### src/rtl/frame_draw_if.sv
// frame_draw_if: pixel draw request handshake between game logic and the frame RAM write front end
interface frame_draw_if #(parameter int COLOR_W = 5);
  logic               req_valid;
  logic               req_ready;
  logic [9:0]         req_x;
  logic [8:0]         req_y;
  logic [COLOR_W-1:0] req_color;
  modport master (output req_valid, req_x, req_y, req_color, input req_ready);
  modport slave (input req_valid, req_x, req_y, req_color, output req_ready);
endinterface

### src/rtl/frame_draw_ctrl.sv
// frame_draw_ctrl: buffered pixel draws and full-screen clear into the frame RAM write port (optional FRAME_BOUNDS_CHECK_EN drops off-screen draws)
module frame_draw_ctrl #(
  parameter int H_RES      = 640,
  parameter int V_RES      = 480,
  parameter int ADDR_W     = 19,
  parameter int COLOR_W    = 5,
  parameter int FIFO_DEPTH = 4
) (
  input  logic               Clk,
  input  logic               Reset,
  input  logic               clear_req,
  input  logic [COLOR_W-1:0] clear_color,
  frame_draw_if.slave        req,
  output logic [ADDR_W-1:0]  fr_addr,
  output logic [COLOR_W-1:0] fr_data,
  output logic               fr_we,
  output logic               busy,
  output logic               clear_done,
  output logic               oob_err
);
  localparam int PW = $clog2(FIFO_DEPTH);
  localparam int EW = 19 + COLOR_W;
  typedef enum logic [1:0] {IDLE, DRAW, CLEAR} state_t;
  state_t             state, state_nx;
  logic [EW-1:0]      mem [FIFO_DEPTH];
  logic [PW-1:0]      wp, rp;
  logic [PW:0]        count;
  logic [ADDR_W-1:0]  pix, draw_addr, wr_addr;
  logic [COLOR_W-1:0] clr_col, wr_data, hc;
  logic [9:0]         hx;
  logic [8:0]         hy;
  logic               push, pop, empty, last, start, ok, wr_en, oob, pend;
  assign req.req_ready = count != (PW+1)'(FIFO_DEPTH);
  assign empty         = count == '0;
  assign push          = req.req_valid && req.req_ready;
  assign pop           = state == DRAW && !empty;
  assign {hx, hy, hc}  = mem[rp];
  assign draw_addr     = (ADDR_W'(hy) << 9) + (ADDR_W'(hy) << 7) + ADDR_W'(hx);
  assign last          = pix == ADDR_W'(H_RES * V_RES - 1);
  assign start         = clear_req && state != CLEAR;
  // pend keeps busy high until the clear_done pulse so both fall/rise together
  assign busy          = state != IDLE || !empty || pend;
`ifdef FRAME_BOUNDS_CHECK_EN
  assign ok = hx < 10'(H_RES) && hy < 9'(V_RES);
`else
  assign ok = 1'b1;
`endif
  // request buffer storage, written on every accepted handshake
  always_ff @(posedge Clk)
    if (push) mem[wp] <= {req.req_x, req.req_y, req.req_color};
  // request buffer pointers and occupancy
  always_ff @(posedge Clk or posedge Reset)
    if (Reset) begin
      wp    <= '0;
      rp    <= '0;
      count <= '0;
    end else begin
      wp    <= wp + PW'(push);
      rp    <= rp + PW'(pop);
      count <= count + (PW+1)'(push) - (PW+1)'(pop);
    end
  // clear sweep position and the colour captured when the sweep starts
  always_ff @(posedge Clk or posedge Reset)
    if (Reset) begin
      pix     <= '0;
      clr_col <= '0;
    end else if (start) begin
      pix     <= '0;
      clr_col <= clear_color;
    end else if (state == CLEAR) pix <= pix + 1'b1;
  // state register
  always_ff @(posedge Clk or posedge Reset)
    if (Reset) state <= IDLE;
    else state <= state_nx;
  // next state: a clear pre-empts queued draws, which then run once it ends
  always_comb
    state_nx = state == CLEAR ? (last ? IDLE : CLEAR) : clear_req ? CLEAR : empty ? IDLE : DRAW;
  // write selection for this cycle: sweep pixel or popped draw
  always_comb begin
    wr_en   = state == CLEAR || (pop && ok);
    wr_addr = state == CLEAR ? pix : draw_addr;
    wr_data = state == CLEAR ? clr_col : hc;
    oob     = pop && !ok;
  end
  // registered frame RAM port and status pulses; address/data hold between writes
  always_ff @(posedge Clk or posedge Reset)
    if (Reset) begin
      fr_addr    <= '0;
      fr_data    <= '0;
      fr_we      <= 1'b0;
      oob_err    <= 1'b0;
      pend       <= 1'b0;
      clear_done <= 1'b0;
    end else begin
      fr_we      <= wr_en;
      oob_err    <= oob;
      pend       <= state == CLEAR && last;
      clear_done <= pend;
      if (wr_en) begin
        fr_addr <= wr_addr;
        fr_data <= wr_data;
      end
    end
endmodule

### src/flat_wrapper.sv
// flat-port wrapper written by rule: the top's interface ports become plain ports
module frame_draw_ctrl_flat 
#(
  parameter int H_RES      = 640,
  parameter int V_RES      = 480,
  parameter int ADDR_W     = 19,
  parameter int COLOR_W    = 5,
  parameter int FIFO_DEPTH = 4
)
  (Clk, Reset, clear_req, clear_color, fr_addr, fr_data, fr_we, busy, clear_done, oob_err, req_req_valid, req_req_x, req_req_y, req_req_color, req_req_ready);
  frame_draw_if #(.COLOR_W(COLOR_W)) req_i ();
  input  logic Clk;
  input  logic Reset;
  input  logic clear_req;
  input  logic [COLOR_W-1:0] clear_color;
  output logic [ADDR_W-1:0] fr_addr;
  output logic [COLOR_W-1:0] fr_data;
  output logic fr_we;
  output logic busy;
  output logic clear_done;
  output logic oob_err;
  input wire logic [$bits(req_i.req_valid)-1:0] req_req_valid;
  input wire logic [$bits(req_i.req_x)-1:0] req_req_x;
  input wire logic [$bits(req_i.req_y)-1:0] req_req_y;
  input wire logic [$bits(req_i.req_color)-1:0] req_req_color;
  output wire logic [$bits(req_i.req_ready)-1:0] req_req_ready;
  assign req_i.req_valid = req_req_valid;
  assign req_i.req_x = req_req_x;
  assign req_i.req_y = req_req_y;
  assign req_i.req_color = req_req_color;
  assign req_req_ready = req_i.req_ready;
  frame_draw_ctrl #(.H_RES(H_RES), .V_RES(V_RES), .ADDR_W(ADDR_W), .COLOR_W(COLOR_W), .FIFO_DEPTH(FIFO_DEPTH)) u_core (.Clk(Clk), .Reset(Reset), .clear_req(clear_req), .clear_color(clear_color), .req(req_i), .fr_addr(fr_addr), .fr_data(fr_data), .fr_we(fr_we), .busy(busy), .clear_done(clear_done), .oob_err(oob_err));
endmodule
### config.mk
export PLATFORM = asap7
export DESIGN_NAME = frame_draw_ctrl_flat
export DESIGN_NICKNAME = d
export VERILOG_FILES = /design/src/rtl/frame_draw_if.sv /design/src/rtl/frame_draw_ctrl.sv /design/src/flat_wrapper.sv
export SDC_FILE = /design/constraint.sdc
export NUM_CORES = 1
export LEC_CHECK = 0
export ABC_CLOCK_PERIOD_IN_PS = 480
export BUFFER_PORTS_ARGS = -buffer_cell BUFx4_ASAP7_75t_R
export CAP_MARGIN = 5
export CORE_UTILIZATION = 55
export CORNER = BC
export CTS_CLUSTER_SIZE = 14
export DETAILED_ROUTE_END_ITERATION = 8
export PLACE_DENSITY_LB_ADDON = 0.05
export RECOVER_POWER = 50
export REMOVE_ABC_BUFFERS = 1
export SLEW_MARGIN = 15
export SYNTH_ARGS = -nofsm -noshare
export SYNTH_HDL_FRONTEND = slang
export SYNTH_SLANG_ARGS = --single-unit
### constraint.sdc
# times in ps, capacitances in fF
create_clock -name Clk -period 480 [get_ports Clk]
set_input_delay 96 -clock Clk [delete_from_list [all_inputs] [get_ports Clk]]
set_output_delay 96 -clock Clk [all_outputs]
set_load 10 [all_outputs]
### asap7_excerpts/config.mk
# From asap7/config.mk (excerpt)
# A value set with ?= is a default, which the design's own settings replace.
export DONT_USE_CELLS          = *x1p*_ASAP7* *xp*_ASAP7*
export DONT_USE_CELLS          += SDF* ICG*
export MIN_ROUTING_LAYER       ?= M2
export MIN_CLK_ROUTING_LAYER   ?= M4
export MAX_ROUTING_LAYER       ?= M7
### asap7_excerpts/tech.lef
# From asap7/lef/asap7_tech_1x_201209.lef (excerpt)
LAYER M2
  TYPE ROUTING ;
  DIRECTION HORIZONTAL ;
  WIDTH 0.018 ;
  PITCH 0.045 0.036 ;
END M2
LAYER M3
  TYPE ROUTING ;
  DIRECTION VERTICAL ;
  PITCH 0.036 ;
  WIDTH 0.018 ;
END M3
LAYER M4
  TYPE ROUTING ;
  DIRECTION HORIZONTAL ;
  PITCH 0.048 ;
  WIDTH 0.024 ;
END M4
LAYER M5
  TYPE ROUTING ;
  DIRECTION VERTICAL ;
  PITCH 0.048 ;
  WIDTH 0.024 ;
END M5
LAYER M6
  TYPE ROUTING ;
  DIRECTION HORIZONTAL ;
  PITCH 0.064 ;
  WIDTH 0.032 ;
END M6
LAYER M7
  TYPE ROUTING ;
  DIRECTION VERTICAL ;
  PITCH 0.064 ;
  WIDTH 0.032 ;
  TYPE ROUTING ;
  DIRECTION VERTICAL ;
END M7
# From asap7/lef/asap7sc7p5t_28_R_1x_220121a.lef (excerpt)
SITE asap7sc7p5t
  CLASS CORE ;
  SIZE 0.054 BY 0.270 ;
END asap7sc7p5t
### asap7_excerpts/setRC.tcl
# From asap7/setRC.tcl (excerpt)
# kohm/um and fF/um, for estimates until the routed wires are extracted.
set_layer_rc -layer M2 -resistance 4.62311E-02 -capacitance 1.84542E-01
set_layer_rc -layer M3 -resistance 3.63251E-02 -capacitance 1.53955E-01
set_layer_rc -layer M4 -resistance 2.03083E-02 -capacitance 1.89434E-01
set_layer_rc -layer M5 -resistance 1.93005E-02 -capacitance 1.71593E-01
set_layer_rc -layer M6 -resistance 1.18619E-02 -capacitance 1.76146E-01
set_layer_rc -layer M7 -resistance 1.25311E-02 -capacitance 1.47030E-01
set_wire_rc -signal -resistance 3.23151E-02 -capacitance 1.73323E-01
set_wire_rc -clock -resistance 5.13971E-02 -capacitance 1.44549E-01
### asap7_excerpts/cells.lib
/* An excerpt, not the whole library; the values are those that the flow read. It holds, for a
   selection of cell families, the type with the most instances after synthesis of the first run. It
   also covers part of the worst setup path after synthesis of the first run. Some of that path's
   arcs have their delay table, in full. Of an arc's conditions, only those that set its delay on
   the path are kept. All files have the units and conditions of the first. Other cells, attributes
   and tables are omitted. */
/* asap7/lib/NLDM/asap7sc7p5t_AO_RVT_FF_nldm_211120.lib.gz */
library (asap7sc7p5t_AO_RVT_FF_nldm_211120) {
  delay_model : table_lookup;
  capacitive_load_unit (1,ff);
  leakage_power_unit : "1pW";
  time_unit : "1ps";
  voltage_unit : "1V";
  nom_temperature : 0;
  nom_voltage : 0.77;
  operating_conditions (PVT_0P77V_0C) {
    process : 1;
    temperature : 0;
    voltage : 0.77;
  }
  cell (AO21x1_ASAP7_75t_R) {
    area : 0.08748;
    leakage_power () {
      value : 82.0151;
    }
    pin (Y) {
      direction : output;
      function : "(A1 * A2) + (B)";
    }
    pin (A1) {
      direction : input;
      capacitance : 0.620008;
    }
    pin (A2) {
      direction : input;
      capacitance : 0.634173;
    }
    pin (B) {
      direction : input;
      capacitance : 0.634463;
    }
  }
}
/* asap7/lib/NLDM/asap7sc7p5t_INVBUF_RVT_FF_nldm_220122.lib.gz */
library (asap7sc7p5t_INVBUF_RVT_FF_nldm_211120) {
  lu_table_template (delay_template_7x7_x1) {
    variable_1 : input_net_transition;
    variable_2 : total_output_net_capacitance;
  }
  cell (BUFx2_ASAP7_75t_R) {
    area : 0.0729;
    pin (Y) {
      direction : output;
      function : "A";
      timing () {
        related_pin : "A";
        timing_sense : positive_unate;
        timing_type : combinational;
        cell_rise (delay_template_7x7_x1) {
          index_1 ("5, 10, 20, 40, 80, 160, 320");
          index_2 ("1.44, 2.88, 5.76, 11.52, 23.04, 46.08, 92.16");
          values ( \
            "12.833, 15.1458, 19.2469, 27.0069, 42.2618, 72.6543, 133.354", \
            "14.375, 16.6819, 20.7855, 28.5441, 43.7948, 74.1835, 134.892", \
            "17.1077, 19.4002, 23.4934, 31.2509, 46.5124, 76.8973, 137.61", \
            "20.8177, 23.184, 27.2907, 35.1222, 50.3904, 80.7705, 141.482", \
            "25.6039, 28.1015, 32.3042, 40.0777, 55.4388, 85.8452, 146.558", \
            "31.6728, 34.398, 38.8072, 46.5747, 61.8341, 92.0182, 152.527", \
            "38.4882, 41.6179, 46.4592, 54.3858, 69.8277, 100.137, 160.306" \
          );
        }
      }
    }
    pin (A) {
      direction : input;
      capacitance : 0.577042;
    }
  }
  cell (INVx1_ASAP7_75t_R) {
    area : 0.04374;
    leakage_power () {
      value : 32.6162;
    }
    pin (Y) {
      direction : output;
      function : "!A";
    }
    pin (A) {
      direction : input;
      capacitance : 0.683716;
    }
  }
}
/* asap7/lib/NLDM/asap7sc7p5t_OA_RVT_FF_nldm_211120.lib.gz */
library (asap7sc7p5t_OA_RVT_FF_nldm_211120) {
  lu_table_template (delay_template_7x7_x1) {
    variable_1 : input_net_transition;
    variable_2 : total_output_net_capacitance;
  }
  cell (OA211x2_ASAP7_75t_R) {
    area : 0.11664;
    pin (Y) {
      direction : output;
      function : "(A1 * B * C) + (A2 * B * C)";
      timing () {
        related_pin : "C";
        timing_sense : positive_unate;
        timing_type : combinational;
        when : "(A1 * !A2 * B)";
        cell_rise (delay_template_7x7_x1) {
          index_1 ("5, 10, 20, 40, 80, 160, 320");
          index_2 ("1.44, 2.88, 5.76, 11.52, 23.04, 46.08, 92.16");
          values ( \
            "20.1835, 23.0649, 27.8431, 36.1717, 51.6975, 82.0928, 142.643", \
            "20.9652, 23.8461, 28.6242, 36.9499, 52.4882, 82.8829, 143.434", \
            "22.3236, 25.1895, 29.9572, 38.2883, 53.8233, 84.2175, 144.767", \
            "24.4322, 27.3578, 32.189, 40.579, 56.1296, 86.5249, 147.072", \
            "27.3216, 30.3027, 35.2311, 43.6809, 59.3364, 89.784, 150.368", \
            "30.6664, 33.7956, 38.8973, 47.5049, 63.2031, 93.6622, 154.339", \
            "32.2496, 35.7184, 41.1162, 50.001, 65.8788, 96.4261, 157.123" \
          );
        }
      }
    }
    pin (A1) {
      direction : input;
      capacitance : 0.541166;
    }
    pin (A2) {
      direction : input;
      capacitance : 0.570419;
    }
    pin (B) {
      direction : input;
      capacitance : 0.437017;
    }
    pin (C) {
      direction : input;
      capacitance : 0.447261;
    }
  }
}
/* asap7/lib/NLDM/asap7sc7p5t_SIMPLE_RVT_FF_nldm_211120.lib.gz */
library (asap7sc7p5t_SIMPLE_RVT_FF_nldm_250407) {
  lu_table_template (delay_template_7x7) {
    variable_1 : input_net_transition;
    variable_2 : total_output_net_capacitance;
  }
  cell (FAx1_ASAP7_75t_R) {
    area : 0.20412;
    pin (CON) {
      direction : output;
      function : "(!A * !B) + (!A * !CI) + (!B * !CI)";
      timing () {
        related_pin : "CI";
        timing_sense : negative_unate;
        timing_type : combinational;
        when : "(!A * B)";
        cell_rise (delay_template_7x7) {
          index_1 ("5, 10, 20, 40, 80, 160, 320");
          index_2 ("0.72, 1.44, 2.88, 5.76, 11.52, 23.04, 46.08");
          values ( \
            "13.4748, 17.357, 24.9282, 39.8634, 69.5852, 128.93, 247.564", \
            "14.9002, 18.8075, 26.4331, 41.4159, 71.1427, 130.533, 249.192", \
            "17.9819, 21.8717, 29.5052, 44.5427, 74.3594, 133.754, 252.422", \
            "23.0376, 27.7676, 35.8551, 50.8996, 80.7694, 140.195, 258.893", \
            "29.8491, 36.0523, 46.5197, 63.7903, 93.7402, 153.196, 271.911", \
            "39.5308, 47.439, 60.9668, 83.2717, 119.301, 179.353, 298.026", \
            "53.6574, 63.7387, 81.1901, 110.409, 157.159, 230.078, 350.627" \
          );
        }
      }
    }
    pin (SN) {
      direction : output;
      function : "(A * B * !CI) + (A * !B * CI) + (!A * B * CI) + (!A * !B * !CI)";
    }
    pin (A) {
      direction : input;
      capacitance : 2.04328;
    }
    pin (B) {
      direction : input;
      capacitance : 2.24198;
    }
    pin (CI) {
      direction : input;
      capacitance : 1.65129;
    }
  }
  cell (NOR2x1_ASAP7_75t_R) {
    area : 0.08748;
    cell_leakage_power : 45.8729;
    leakage_power () {
      value : 45.8729;
    }
    pin (Y) {
      direction : output;
      function : "(!A * !B)";
    }
    pin (A) {
      direction : input;
      capacitance : 1.08944;
    }
    pin (B) {
      direction : input;
      capacitance : 1.10419;
    }
  }
}
/* asap7/lib/NLDM/asap7sc7p5t_SEQ_RVT_FF_nldm_220123.lib */
library (asap7sc7p5t_SEQ_RVT_FF_nldm_220123) {
  cell (DFFHQNx1_ASAP7_75t_R) {
    area : 0.2916;
    leakage_power () {
      value : 150.698;
    }
    pin (QN) {
      direction : output;
      function : "IQN";
    }
    pin (CLK) {
      direction : input;
      capacitance : 0.52201;
    }
    pin (D) {
      direction : input;
      capacitance : 0.62135;
    }
    ff (IQN,IQNN) {
      clocked_on : "CLK";
      next_state : "!D";
    }
  }
}
The excerpt's cells in the synthesized netlist of the first run --
Instances and area:
- AO21x1 | number 133, area 11.635 sq um
- NOR2x1 | number 115, area 10.060 sq um
- INVx1 | number 114, area 4.986 sq um
- DFFHQNx1 | number 96, area 27.994 sq um
- BUFx2 | number 50, area 3.645 sq um
- OA211x2 | number 44, area 5.132 sq um
- FAx1 | number 3, area 0.612 sq um
- types not in the excerpt (33) | number 320, area 51.934 sq um
- total | number 875, area 115.998 sq um

Worst setup path after synthesis of the first run, arc by arc --
No wires, ideal clock.
Launch: kind register to register, launch clock arrival 0.0 ps
Arc by arc:
- DFFASRHQNx1 | pins CLK to QN, transitions rise to rise, input slew 0.0 ps, fanout 6, output load 4.16 fF, arc delay 49.1 ps
- BUFx3 | pins A to Y, transitions rise to rise, input slew 34.7 ps, fanout 10, output load 8.35 fF, arc delay 25.5 ps
- BUFx3 | pins A to Y, transitions rise to rise, input slew 20.3 ps, fanout 10, output load 7.63 fF, arc delay 22.2 ps
- BUFx2 | pins A to Y, transitions rise to rise, input slew 18.5 ps, fanout 10, output load 6.65 fF, arc delay 24.3 ps
- BUFx2 | pins A to Y, transitions rise to rise, input slew 22.7 ps, fanout 10, output load 6.45 fF, arc delay 24.9 ps
- NAND2x1 | pins A to Y, transitions rise to fall, input slew 22.2 ps, fanout 1, output load 0.43 fF, arc delay 7.0 ps
- OA211x2 | pins B to Y, transitions fall to fall, input slew 8.4 ps, fanout 1, output load 0.63 fF, arc delay 25.0 ps
- AO21x1 | pins B to Y, transitions fall to fall, input slew 9.2 ps, fanout 1, output load 1.65 fF, arc delay 18.7 ps
- FAx1 | pins CI to CON, transitions fall to rise, input slew 11.7 ps, fanout 4, output load 4.18 fF, arc delay 33.7 ps
- FAx1 | pins CON to SN, transitions rise to fall, input slew 62.9 ps, fanout 2, output load 1.92 fF, arc delay 23.1 ps
- INVx1 | pins A to Y, transitions fall to rise, input slew 36.3 ps, fanout 2, output load 3.62 fF, arc delay 22.7 ps
- FAx1 | pins B to CON, transitions rise to fall, input slew 29.4 ps, fanout 3, output load 2.86 fF, arc delay 28.2 ps
- INVx1 | pins A to Y, transitions fall to rise, input slew 38.5 ps, fanout 1, output load 0.45 fF, arc delay 10.0 ps
- OA211x2 | pins C to Y, transitions rise to rise, input slew 11.7 ps, fanout 1, output load 0.95 fF, arc delay 20.2 ps
- AOI221x1 | pins C to Y, transitions rise to fall, input slew 8.8 ps, fanout 4, output load 3.31 fF, arc delay 18.5 ps
- OR4x1 | pins C to Y, transitions fall to fall, input slew 41.3 ps, fanout 1, output load 0.43 fF, arc delay 29.6 ps
- OA211x2 | pins B to Y, transitions fall to fall, input slew 9.0 ps, fanout 4, output load 2.68 fF, arc delay 29.3 ps
- OR3x1 | pins A to Y, transitions fall to fall, input slew 14.4 ps, fanout 1, output load 0.44 fF, arc delay 19.5 ps
- OA211x2 | pins C to Y, transitions fall to fall, input slew 7.4 ps, fanout 1, output load 1.08 fF, arc delay 27.2 ps
- XNOR2x2 | pins A to Y, transitions fall to fall, input slew 10.4 ps, fanout 1, output load 1.09 fF, arc delay 19.8 ps
- AOI21x1 | pins A2 to Y, transitions fall to rise, input slew 7.7 ps, fanout 1, output load 0.62 fF, arc delay 8.0 ps
End of the path: data arrival time 486.4 ps, required time 465.0 ps, path slack -21.4 ps

==> results of run 1 <==
-- Yosys cell counts, drive strengths merged (2+ instances only) --
cell type / instances / area [um2]
OA211: 44 / 5.13
DFFASRHQN: 60 / 22.7
XOR2: 4 / 0.642
OR2: 21 / 1.98
OA31: 3 / 0.656
AO221: 13 / 1.90
NOR2: 115 / 10.1
XNOR2: 25 / 4.01
OA22: 2 / 0.292
AO21: 134 / 11.7
OR4: 7 / 0.744
OAI21: 10 / 1.17
OR3: 14 / 1.36
DFFHQN: 96 / 28.0
BUF: 53 / 3.91
AO32: 12 / 1.40
OAI22: 4 / 0.583
AND3: 20 / 1.75
AND2: 16 / 1.40
AND4: 7 / 0.714
AO211: 6 / 1.40
AOI21: 4 / 0.467
AO22: 3 / 0.394
FA: 3 / 0.612
NAND2: 58 / 5.07
OA21: 21 / 2.14
INV: 114 / 4.99
-- per-layer routing --
metal	part of all wire [%]	global-route usage (%)	vias up
M7	0	0	-
M6	0	0	0
M5	2.1	2.25	0
M4	8.3	3.15	46
M3	50	19.8	356
M2	40	23.1	4258
M1	-	-	3040
-- final cells by class --
type	instances	share of cell area, %
Clock inverter	11	1.06
Timing Repair Buffer	74	5.24
Multi-Input combinational cell	550	43.2
Inverter	114	3.82
Tap cell	106	2.37
Sequential cell	156	38.9
Clock buffer	21	3.37
Tie cell	61	2.05
-- cell families (layout without fill, tap and decap cells) --
| group | Yosys count | in the layout | share of synthesized area (%) |
|---|---|---|---|
| flops | 156 | 156 | 43.7 |
| fa+ha+maj | 3 | 3 | 0.528 |
| xor+xnor | 29 | 29 | 4.01 |
| compound gates | 259 | 259 | 24.0 |
| simple gates | 259 | 259 | 20.0 |
| other cells | 2 | 61 | 0.0754 |
| buf+inv | 167 | 220 | 7.67 |
-- worst min path at each step --
stage / startpoint / endpoint / slack [ps] / depth (start not counted)
after global placement: u_core.pend$_DFF_PP0_ / u_core.clear_done$_DFF_PP0_ / 34 / 1
after detailed placement: u_core.pend$_DFF_PP0_ / u_core.clear_done$_DFF_PP0_ / 35 / 1
after global routing: u_core.pend$_DFF_PP0_ / u_core.clear_done$_DFF_PP0_ / 37 / 1
after floorplan: u_core.pend$_DFF_PP0_ / u_core.clear_done$_DFF_PP0_ / 34 / 1
final: u_core.pend$_DFF_PP0_ / u_core.clear_done$_DFF_PP0_ / 35 / 1
after CTS: u_core.pend$_DFF_PP0_ / u_core.clear_done$_DFF_PP0_ / 35 / 1
-- report_power, final --
| group | switching, W | internal (W) |
|---|---|---|
| clock | 0.000207 | 0.000273 |
| combinational | 0.000657 | 0.000679 |
| sequential | 0.000159 | 0.000815 |
-- stage by stage --
stage	TNS, ps	cells	utilization (%)	hold WS, ps
2_1_floorplan	-1359	881	-	33.5
3_3_place_gp	0	1059	60.4	34.2
3_5_place_dp	0	1059	60.4	35.2
4_1_cts	0	1091	63.2	35.4
5_1_grt	0	1093	63.0	36.7
6_report	0	1093	63.0	35.0
-- sequential cells by signal, indices dropped and copies added (netlist names) --
name and cells:
u_core.count 3, u_core.mem 96, u_core.fr_addr 19, u_core.state 2
u_core.rp 2, u_core.wp 2, u_core.clr_col 5, u_core.clear_done 1
u_core.fr_we 1, u_core.pend 1, u_core.fr_data 5, u_core.pix 19
==> flow_metrics.tcl, run 1 <==
set metrics [dict create \
    mostFrequentLayoutCell "AO21x1" \
    crit_required_ps 524 \
    m4WireLength_um 177 \
    routedWlPerCell_um 1.95 \
    hold_buffers 0 \
    postRouteAntennaNets 0 \
    cp_slowest_stage_delay_ps 52 \
    cp-end-kind "register" \
    drv_cap 0 \
    ff_latch_area_um2 50.7 \
    dieHeight_um 16.5 \
    worstSetupStartpoint "u_core.rp[1]$_DFF_PP0_" \
    pre_cts_slack_ps 13.4 \
    cts_root_buf "BUFx4" \
    pwr_density_cell_mw_per_mm2 21400 \
    grt_max_degree 61 \
    drt_first_pass_iters 4 \
    reg2reg_from "u_core.rp[1]$_DFF_PP0_" \
    peakVddDrop_v 0.00617 \
    clockBufferDepth 2 \
    placed_area_um2 125 \
    area_growth_pct 12.4 \
    tightest_slew_ps 194 \
    cts_htree_levels 4 \
    status "finished clean" \
    core_area_um2 207 \
    multi_input_area_um2 56.3 \
    synth_seq_cells 156 \
    grt_pass1_vias 7200 \
    cp.arrival_ps 499 \
    port_buffers 60 \
    period_minus_slack_ps 455 \
    postCtsSetupBuffers 0 \
    n_antenna_cell 0 \
    clkSinkCount 156 \
    crit_slowest_cell "FAx1" \
    syn_inst 875 \
    finalHoldViolCount 0 \
    ys_types 40 \
    ys_seq_area_share_pct 43.7 \
    syn_area_um2 116 \
    start_kind "register" \
    cp.buffers_inverters 3 \
    cts_resized 0 \
    vias 7700 \
    via_per_inst 7.04 \
    crit_top_cell "OA211x2" \
    dr_wl_m3_mm 1.06 \
    critPathKind "register to register" \
    syn_avg_cell_area_um2 0.133 \
    r2r-end "u_core.fr_addr[16]$_DFFE_PP0P_" \
    grt_usage_pct 9.88 \
    synth.yosys.warnings 1 \
    final_min_period_over_clock_period_pct 94.8 \
    nNetsFinal 1010 \
    drt-initial-drc-count 193 \
    fmax_ghz 2.20 \
    cts_buffers 17 \
    worst-path-stages 15 \
    drive_above_1_share_pct 26.2 \
    wl_mm 2.13 \
    dieArea_um2 273 \
    fin_area_um2 130 \
    crit_family "compound AO/OA/AOI/OAI gates" \
    fillCellCount 1126 \
    drc 0 \
    setup_slack_ps 24.9 \
    power_leakage_nw 75.7 \
    clkTransAtPathRegs_ps 13 \
    gp_congestion 0.548 \
    grt_overflow 0 \
    clk_latency_ps 69 \
    grt_pass1_wl_mm 3.46 \
    cp_max_fo 8 \
    power_w 0.00279 \
    critPathCapture "u_core.fr_addr[16]$_DFFE_PP0P_" \
    rows 53 \
    initial_core_util_pct 56.0 \
    ys.flop_type "DFFHQNx1" \
    num_io_pins 62 \
    path_cells "INVx1 -> OA211x2 -> OR2x2 -> FAx1 -> INVx1 -> FAx1 -> INVx1 -> OA211x2 -> AOI221x1 -> OR4x1 -> OA211x2 -> OR3x1 -> OA211x2 -> XNOR2x2 -> AOI21x1" \
    r2r_slack_ps 25 \
    synth-async-reset-ratio_pct 38.5 \
    dp_hpwl_mm 1.47 \
    relSlewSlack_pct 39.3 \
    most-common-layout-cells "133 x AO21x1, 115 x NOR2x1, 114 x INVx1" \
    min_path_type "register to register" \
    slew_violations 0 \
    cts_tree "done" \
    wl_m2_um 849 \
    skew_ps 11.2 \
    reg2reg_depth 15 \
    final-setup-viol-count 0 \
    fp.dieW_um 16.5 \
    rsz0062_at_grt "false" \
]
Power figures use the tool's default switching activity.
==> run 2, diff against run 1 <==
- CELL_PAD_IN_SITES_DETAIL_PLACEMENT: default -> 1
- CELL_PAD_IN_SITES_GLOBAL_PLACEMENT: default -> 1
- CORE_UTILIZATION: 55 -> 44
==> run 2 against run 1 <==
Net effect:
- clock power is 1% lower
- global-route usage fell by 1.0 points
- first-iteration DRC count down 15%
- clock skew shrank 4.2 ps
- power rose by 0.29%
- wire length up 11%
- non-clock buffer count unchanged
- largest cell class unchanged
- highest routed layer unchanged
==> flow_metrics.tcl, run 2 (same netlist as run 1, synthesis figures left out) <==
set metrics [dict create \
    status "finished clean" \
    grt_max_degree 49 \
    dr_wl_m3_mm 1.16 \
    area_growth_pct 13.2 \
    m4WireLength_um 158 \
    cp_max_fo 30 \
    dp_hpwl_mm 1.63 \
    mostFrequentLayoutCell "AO21x1" \
    drv_cap 0 \
    rsz0062_at_grt "false" \
    dieArea_um2 333 \
    fmax_ghz 2.16 \
    relSlewSlack_pct 37.5 \
    wl_mm 2.37 \
    postRouteAntennaNets 0 \
    cp.arrival_ps 509 \
    power_leakage_nw 75.5 \
    clkTransAtPathRegs_ps 14 \
    placed_area_um2 125 \
    rows 59 \
    slew_violations 0 \
    cp.buffers_inverters 3 \
    drt-initial-drc-count 165 \
    power_w 0.00280 \
    period_minus_slack_ps 462 \
    cp_slowest_stage_delay_ps 52 \
    critPathKind "register to register" \
    initial_core_util_pct 44.9 \
    start_kind "register" \
    num_io_pins 62 \
    clockBufferDepth 2 \
    final_min_period_over_clock_period_pct 96.3 \
    grt_pass1_vias 7523 \
    cts_root_buf "BUFx4" \
    crit_slowest_cell "FAx1" \
    drc 0 \
    grt_pass1_wl_mm 3.75 \
    cts_resized 0 \
    port_buffers 60 \
    cp-end-kind "register" \
    grt_overflow 0 \
    cts_htree_levels 4 \
    fp.dieW_um 18.2 \
    wl_m2_um 996 \
    nNetsFinal 1010 \
    regMostFlops "u_core.mem" \
    cts_tree "done" \
    gp_congestion 0.550 \
    path_cells "BUFx6f -> OA211x2 -> OR2x2 -> FAx1 -> INVx1 -> FAx1 -> INVx1 -> OA211x2 -> AOI221x1 -> OR4x1 -> OA211x2 -> OR3x1 -> OA211x2 -> XNOR2x2 -> AOI21x1" \
    drive_above_1_share_pct 26.2 \
    tightest_slew_ps 200 \
    min_path_type "register to register" \
    crit_family "compound AO/OA/AOI/OAI gates" \
    routedWlPerCell_um 2.14 \
    grt_usage_pct 8.84 \
    via_per_inst 7.02 \
    pwr_density_cell_mw_per_mm2 21300 \
    finalHoldViolCount 0 \
    largest_reg_flops 96 \
    setup_tns_ps 0 \
    clk_latency_ps 66 \
    skew_ps 7.06 \
    drt_first_pass_iters 4 \
    most-common-layout-cells "133 x AO21x1, 115 x NOR2x1, 114 x INVx1" \
    fin_area_um2 131 \
    clkSinkCount 156 \
    core_area_um2 258 \
    crit_required_ps 527 \
    vias 7759 \
    r2r_slack_ps 18 \
    final-setup-viol-count 0 \
    dieHeight_um 18.2 \
    n_antenna_cell 0 \
    peakVddDrop_v 0.00543 \
    top_regs "u_core.mem (96), u_core.fr_addr (19), u_core.pix (19)" \
    cts_buffers 17 \
    crit_top_cell "OA211x2" \
]
run 2: cell count changes in the layout (fill, tap and decap cells not counted), moves of 2 or more:
cell,previous run,this run
INVx3,5,1
CKINVDCx5p33,2,0
CKINVDCx6p67,0,4
BUFx6f,5,1
BUFx3,6,9
BUFx4,35,46
BUFx24,2,0
BUFx2,31,19
INVx6,1,4
run 2: routing by layer:
layer  global-route usage [%]  part of all wire, %  vias up
M1                          -                    -     3040
M2                       21.3                   42     4372
M3                       17.9                   49      302
M4                       1.80                  6.7       45
M5                       2.13                  2.1        0
M6                          0                    0        0
M7                          0                    0        -
run 2: area by class of cell:
cell class | instances | area (um2)
multi-input cells | 550 | 56.3
inverters | 114 | 4.99
clock inverters | 13 | 2.57
tie cells | 61 | 2.67
repair buffers | 74 | 6.91
well taps | 118 | 3.44
fillers | 1711 | 127
clock buffers | 19 | 3.72
flip-flops and latches | 156 | 50.7
run 2: path summary, 6_finish.rpt:
| kind | startpoint | endpoint | depth (start not counted) |
|---|---|---|---|
| worst min register to register | u_core.pend$_DFF_PP0_ | u_core.clear_done$_DFF_PP0_ | 1 |
| min in group asynchronous | Reset | u_core.fr_data[4]$_DFFE_PP0P_ | 2 |
| max in group asynchronous | Reset | u_core.fr_addr[2]$_DFFE_PP0P_ | 3 |
| worst max-delay path | u_core.rp[0]$_DFF_PP0_ | u_core.fr_addr[16]$_DFFE_PP0P_ | 15 |
| worst min-delay path | u_core.pend$_DFF_PP0_ | u_core.clear_done$_DFF_PP0_ | 1 |
| worst max register to register | u_core.rp[0]$_DFF_PP0_ | u_core.fr_addr[16]$_DFFE_PP0P_ | 15 |
run 2: stage by stage:
step	cells	utilization, %	hold WS [ps]	worst slack (ps)
4_1_cts	1103	51.0	35.1	5.81
2_1_floorplan	881	-	33.5	-206
6_report	1105	50.9	34.7	18.0
3_3_place_gp	1071	48.6	34.3	21.9
5_1_grt	1105	50.9	35.9	8.52
3_5_place_dp	1071	48.6	35.2	11.5
run 2: power by group:
part | switching, W | internal [W] | leakage (nW)
registers | 0.000158 | 0.000814 | 21.5
logic | 0.000665 | 0.000686 | 49.2
clock network | 0.000234 | 0.000241 | 4.81
run 2: what timing repair did:
action,4_1_cts,5_1_grt
setup buffers,0,2
hold buffers,0,0
endpoints found under the setup margin,0,1
==> run 3, diff against run 2 <==
- BUFFER_PORTS_ARGS: -buffer_cell BUFx4_ASAP7_75t_R -> -buffer_cell BUFx2_ASAP7_75t_R
==> run 3 against run 2 <==
Net effect:
- clock power about the same
- maximum frequency down 0.30%
- highest routed layer unchanged
- power down 0.41%
- worst hold slack better by 1.2 ps
- worst setup slack worse by 1.4 ps
- critical path depth up 1
- clock-buffer cell count up 1
- critical path type unchanged
==> flow_metrics.tcl, run 3 (same netlist as run 1, synthesis figures left out) <==
set metrics [dict create \
    tightest_slew_ps 200 \
    cp.arrival_ps 509 \
    drc 0 \
    postRouteAntennaNets 0 \
    cts_buffers 17 \
    period_minus_slack_ps 463 \
    dieArea_um2 333 \
    gp_congestion 0.558 \
    nNetsFinal 1010 \
    postCtsSetupBuffers 0 \
    dp_hpwl_mm 1.63 \
    place_inst 1071 \
    min_path_type "register to register" \
    drt-initial-drc-count 213 \
    routedWlPerCell_um 2.12 \
    finalHoldViolCount 0 \
    mostFrequentLayoutCell "AO21x1" \
    grt_max_degree 49 \
    drive_above_1_share_pct 26.2 \
    power_leakage_nw 74.0 \
    fmax_ghz 2.16 \
    reg2reg_depth 16 \
    pre_cts_slack_ps 14.1 \
    whs_path_depth 1 \
    fp.dieW_um 18.2 \
    power_w 0.00279 \
    area_growth_pct 11.8 \
    initial_core_util_pct 44.9 \
    critPathKind "register to register" \
    relSlewSlack_pct 37.4 \
    cts_resized 0 \
    hold_buffers 0 \
    skew_ps 7.86 \
    cp_max_fo 30 \
    drt_first_pass_iters 4 \
    n_antenna_cell 0 \
    clockBufferDepth 2 \
    reg2reg_from "u_core.rp[0]$_DFF_PP0_" \
    cts_htree_levels 4 \
    grt_pass1_vias 7682 \
    cp-end-kind "register" \
    final_min_period_over_clock_period_pct 96.5 \
    core_area_um2 258 \
    r2r_slack_ps 17 \
    port_buffers 60 \
    clkSinkCount 156 \
    crit_required_ps 525 \
    clkTransAtPathRegs_ps 13 \
    peakVddDrop_v 0.00536 \
    setup_tns_ps 0 \
    grt_pass1_wl_mm 3.77 \
    status "finished clean" \
    drv_cap 0 \
    grt_overflow 0 \
    top_regs "u_core.mem (96), u_core.fr_addr (19), u_core.pix (19)" \
    most-common-layout-cells "133 x AO21x1, 115 x NOR2x1, 114 x INVx1" \
    setup_slack_ps 16.6 \
    final-setup-viol-count 0 \
    slew_violations 0 \
    start_kind "register" \
    vias 7698 \
    cts_root_buf "BUFx4" \
    critPathCapture "u_core.fr_addr[16]$_DFFE_PP0P_" \
    final_cells 1105 \
    largest_reg_flops 96 \
    cts_tree "done" \
    pwr_density_cell_mw_per_mm2 21500 \
    regMostFlops "u_core.mem" \
    r2r-end "u_core.fr_addr[16]$_DFFE_PP0P_" \
    wl_mm 2.34 \
    dieHeight_um 18.2 \
    via_per_inst 6.97 \
    clk_latency_ps 66 \
    grt_usage_pct 8.79 \
    rows 59 \
    worstSetupStartpoint "u_core.rp[0]$_DFF_PP0_" \
    num_io_pins 62 \
    rsz0062_at_grt "false" \
    whs_ps 35.9 \
]
[run 3: worst min-delay path by stage]
| stage | startpoint | end | slack (ps) |
|---|---|---|---|
| floorplan | u_core.pend$_DFF_PP0_ | u_core.clear_done$_DFF_PP0_ | 34 |
| global placement | u_core.pend$_DFF_PP0_ | u_core.clear_done$_DFF_PP0_ | 34 |
| detailed placement | u_core.pend$_DFF_PP0_ | u_core.clear_done$_DFF_PP0_ | 35 |
| CTS | u_core.pend$_DFF_PP0_ | u_core.clear_done$_DFF_PP0_ | 33 |
| global route | u_core.pend$_DFF_PP0_ | u_core.clear_done$_DFF_PP0_ | 37 |
| finish | u_core.pend$_DFF_PP0_ | u_core.clear_done$_DFF_PP0_ | 36 |
[run 3: where the power goes]
part	leakage (nW)	switching (W)	internal, W	total [W]
logic	47.7	0.000663	0.000676	0.00134
registers	21.5	0.000157	0.000815	0.000971
clock network	4.82	0.000222	0.000253	0.000475
total	74.0	0.00104	0.00174	0.00279
[run 3: area by class of cell]
type	count	area (um2)
clock buffers	20	3.99
clock inverters	12	1.91
fillers	1675	128
inverters	114	4.99
multi-input cells	550	56.3
flip-flops and latches	156	50.7
well taps	118	3.44
tie cells	61	2.67
repair buffers	74	5.66
[run 3: per-layer routing]
metal | up-vias | wire length, um | global-route usage (%)
M6 | 0 | 0 | 0
M4 | 43 | 107 | 2.19
M2 | 4398 | 1030 | 20.9
M7 | - | 0 | 0
M5 | 0 | 40 | 1.60
M3 | 217 | 1160 | 18.2
M1 | 3040 | - | -
[run 3: worst max-delay path: stages, from the launching register on]
cell and delay (ps):
DFFASRHQNx1 45, BUFx6f 23, NAND2x1 9, OA211x2 29
OR2x2 28, FAx1 58, INVx1 26, FAx1 31
INVx1 11, OA211x2 21, AOI221x1 21, OR4x1 31
OA211x2 30, OR3x1 20, OA211x2 27, XNOR2x2 20
AOI21x1 8
[run 3: through the flow]
| stage | util, % | area, um2 |
|---|---|---|
| after global routing | 50.2 | 130 |
| final | 50.2 | 130 |
| after floorplan | - | 115 |
| after global placement | 47.9 | 124 |
| after CTS | 50.2 | 130 |
| after detailed placement | 47.9 | 124 |
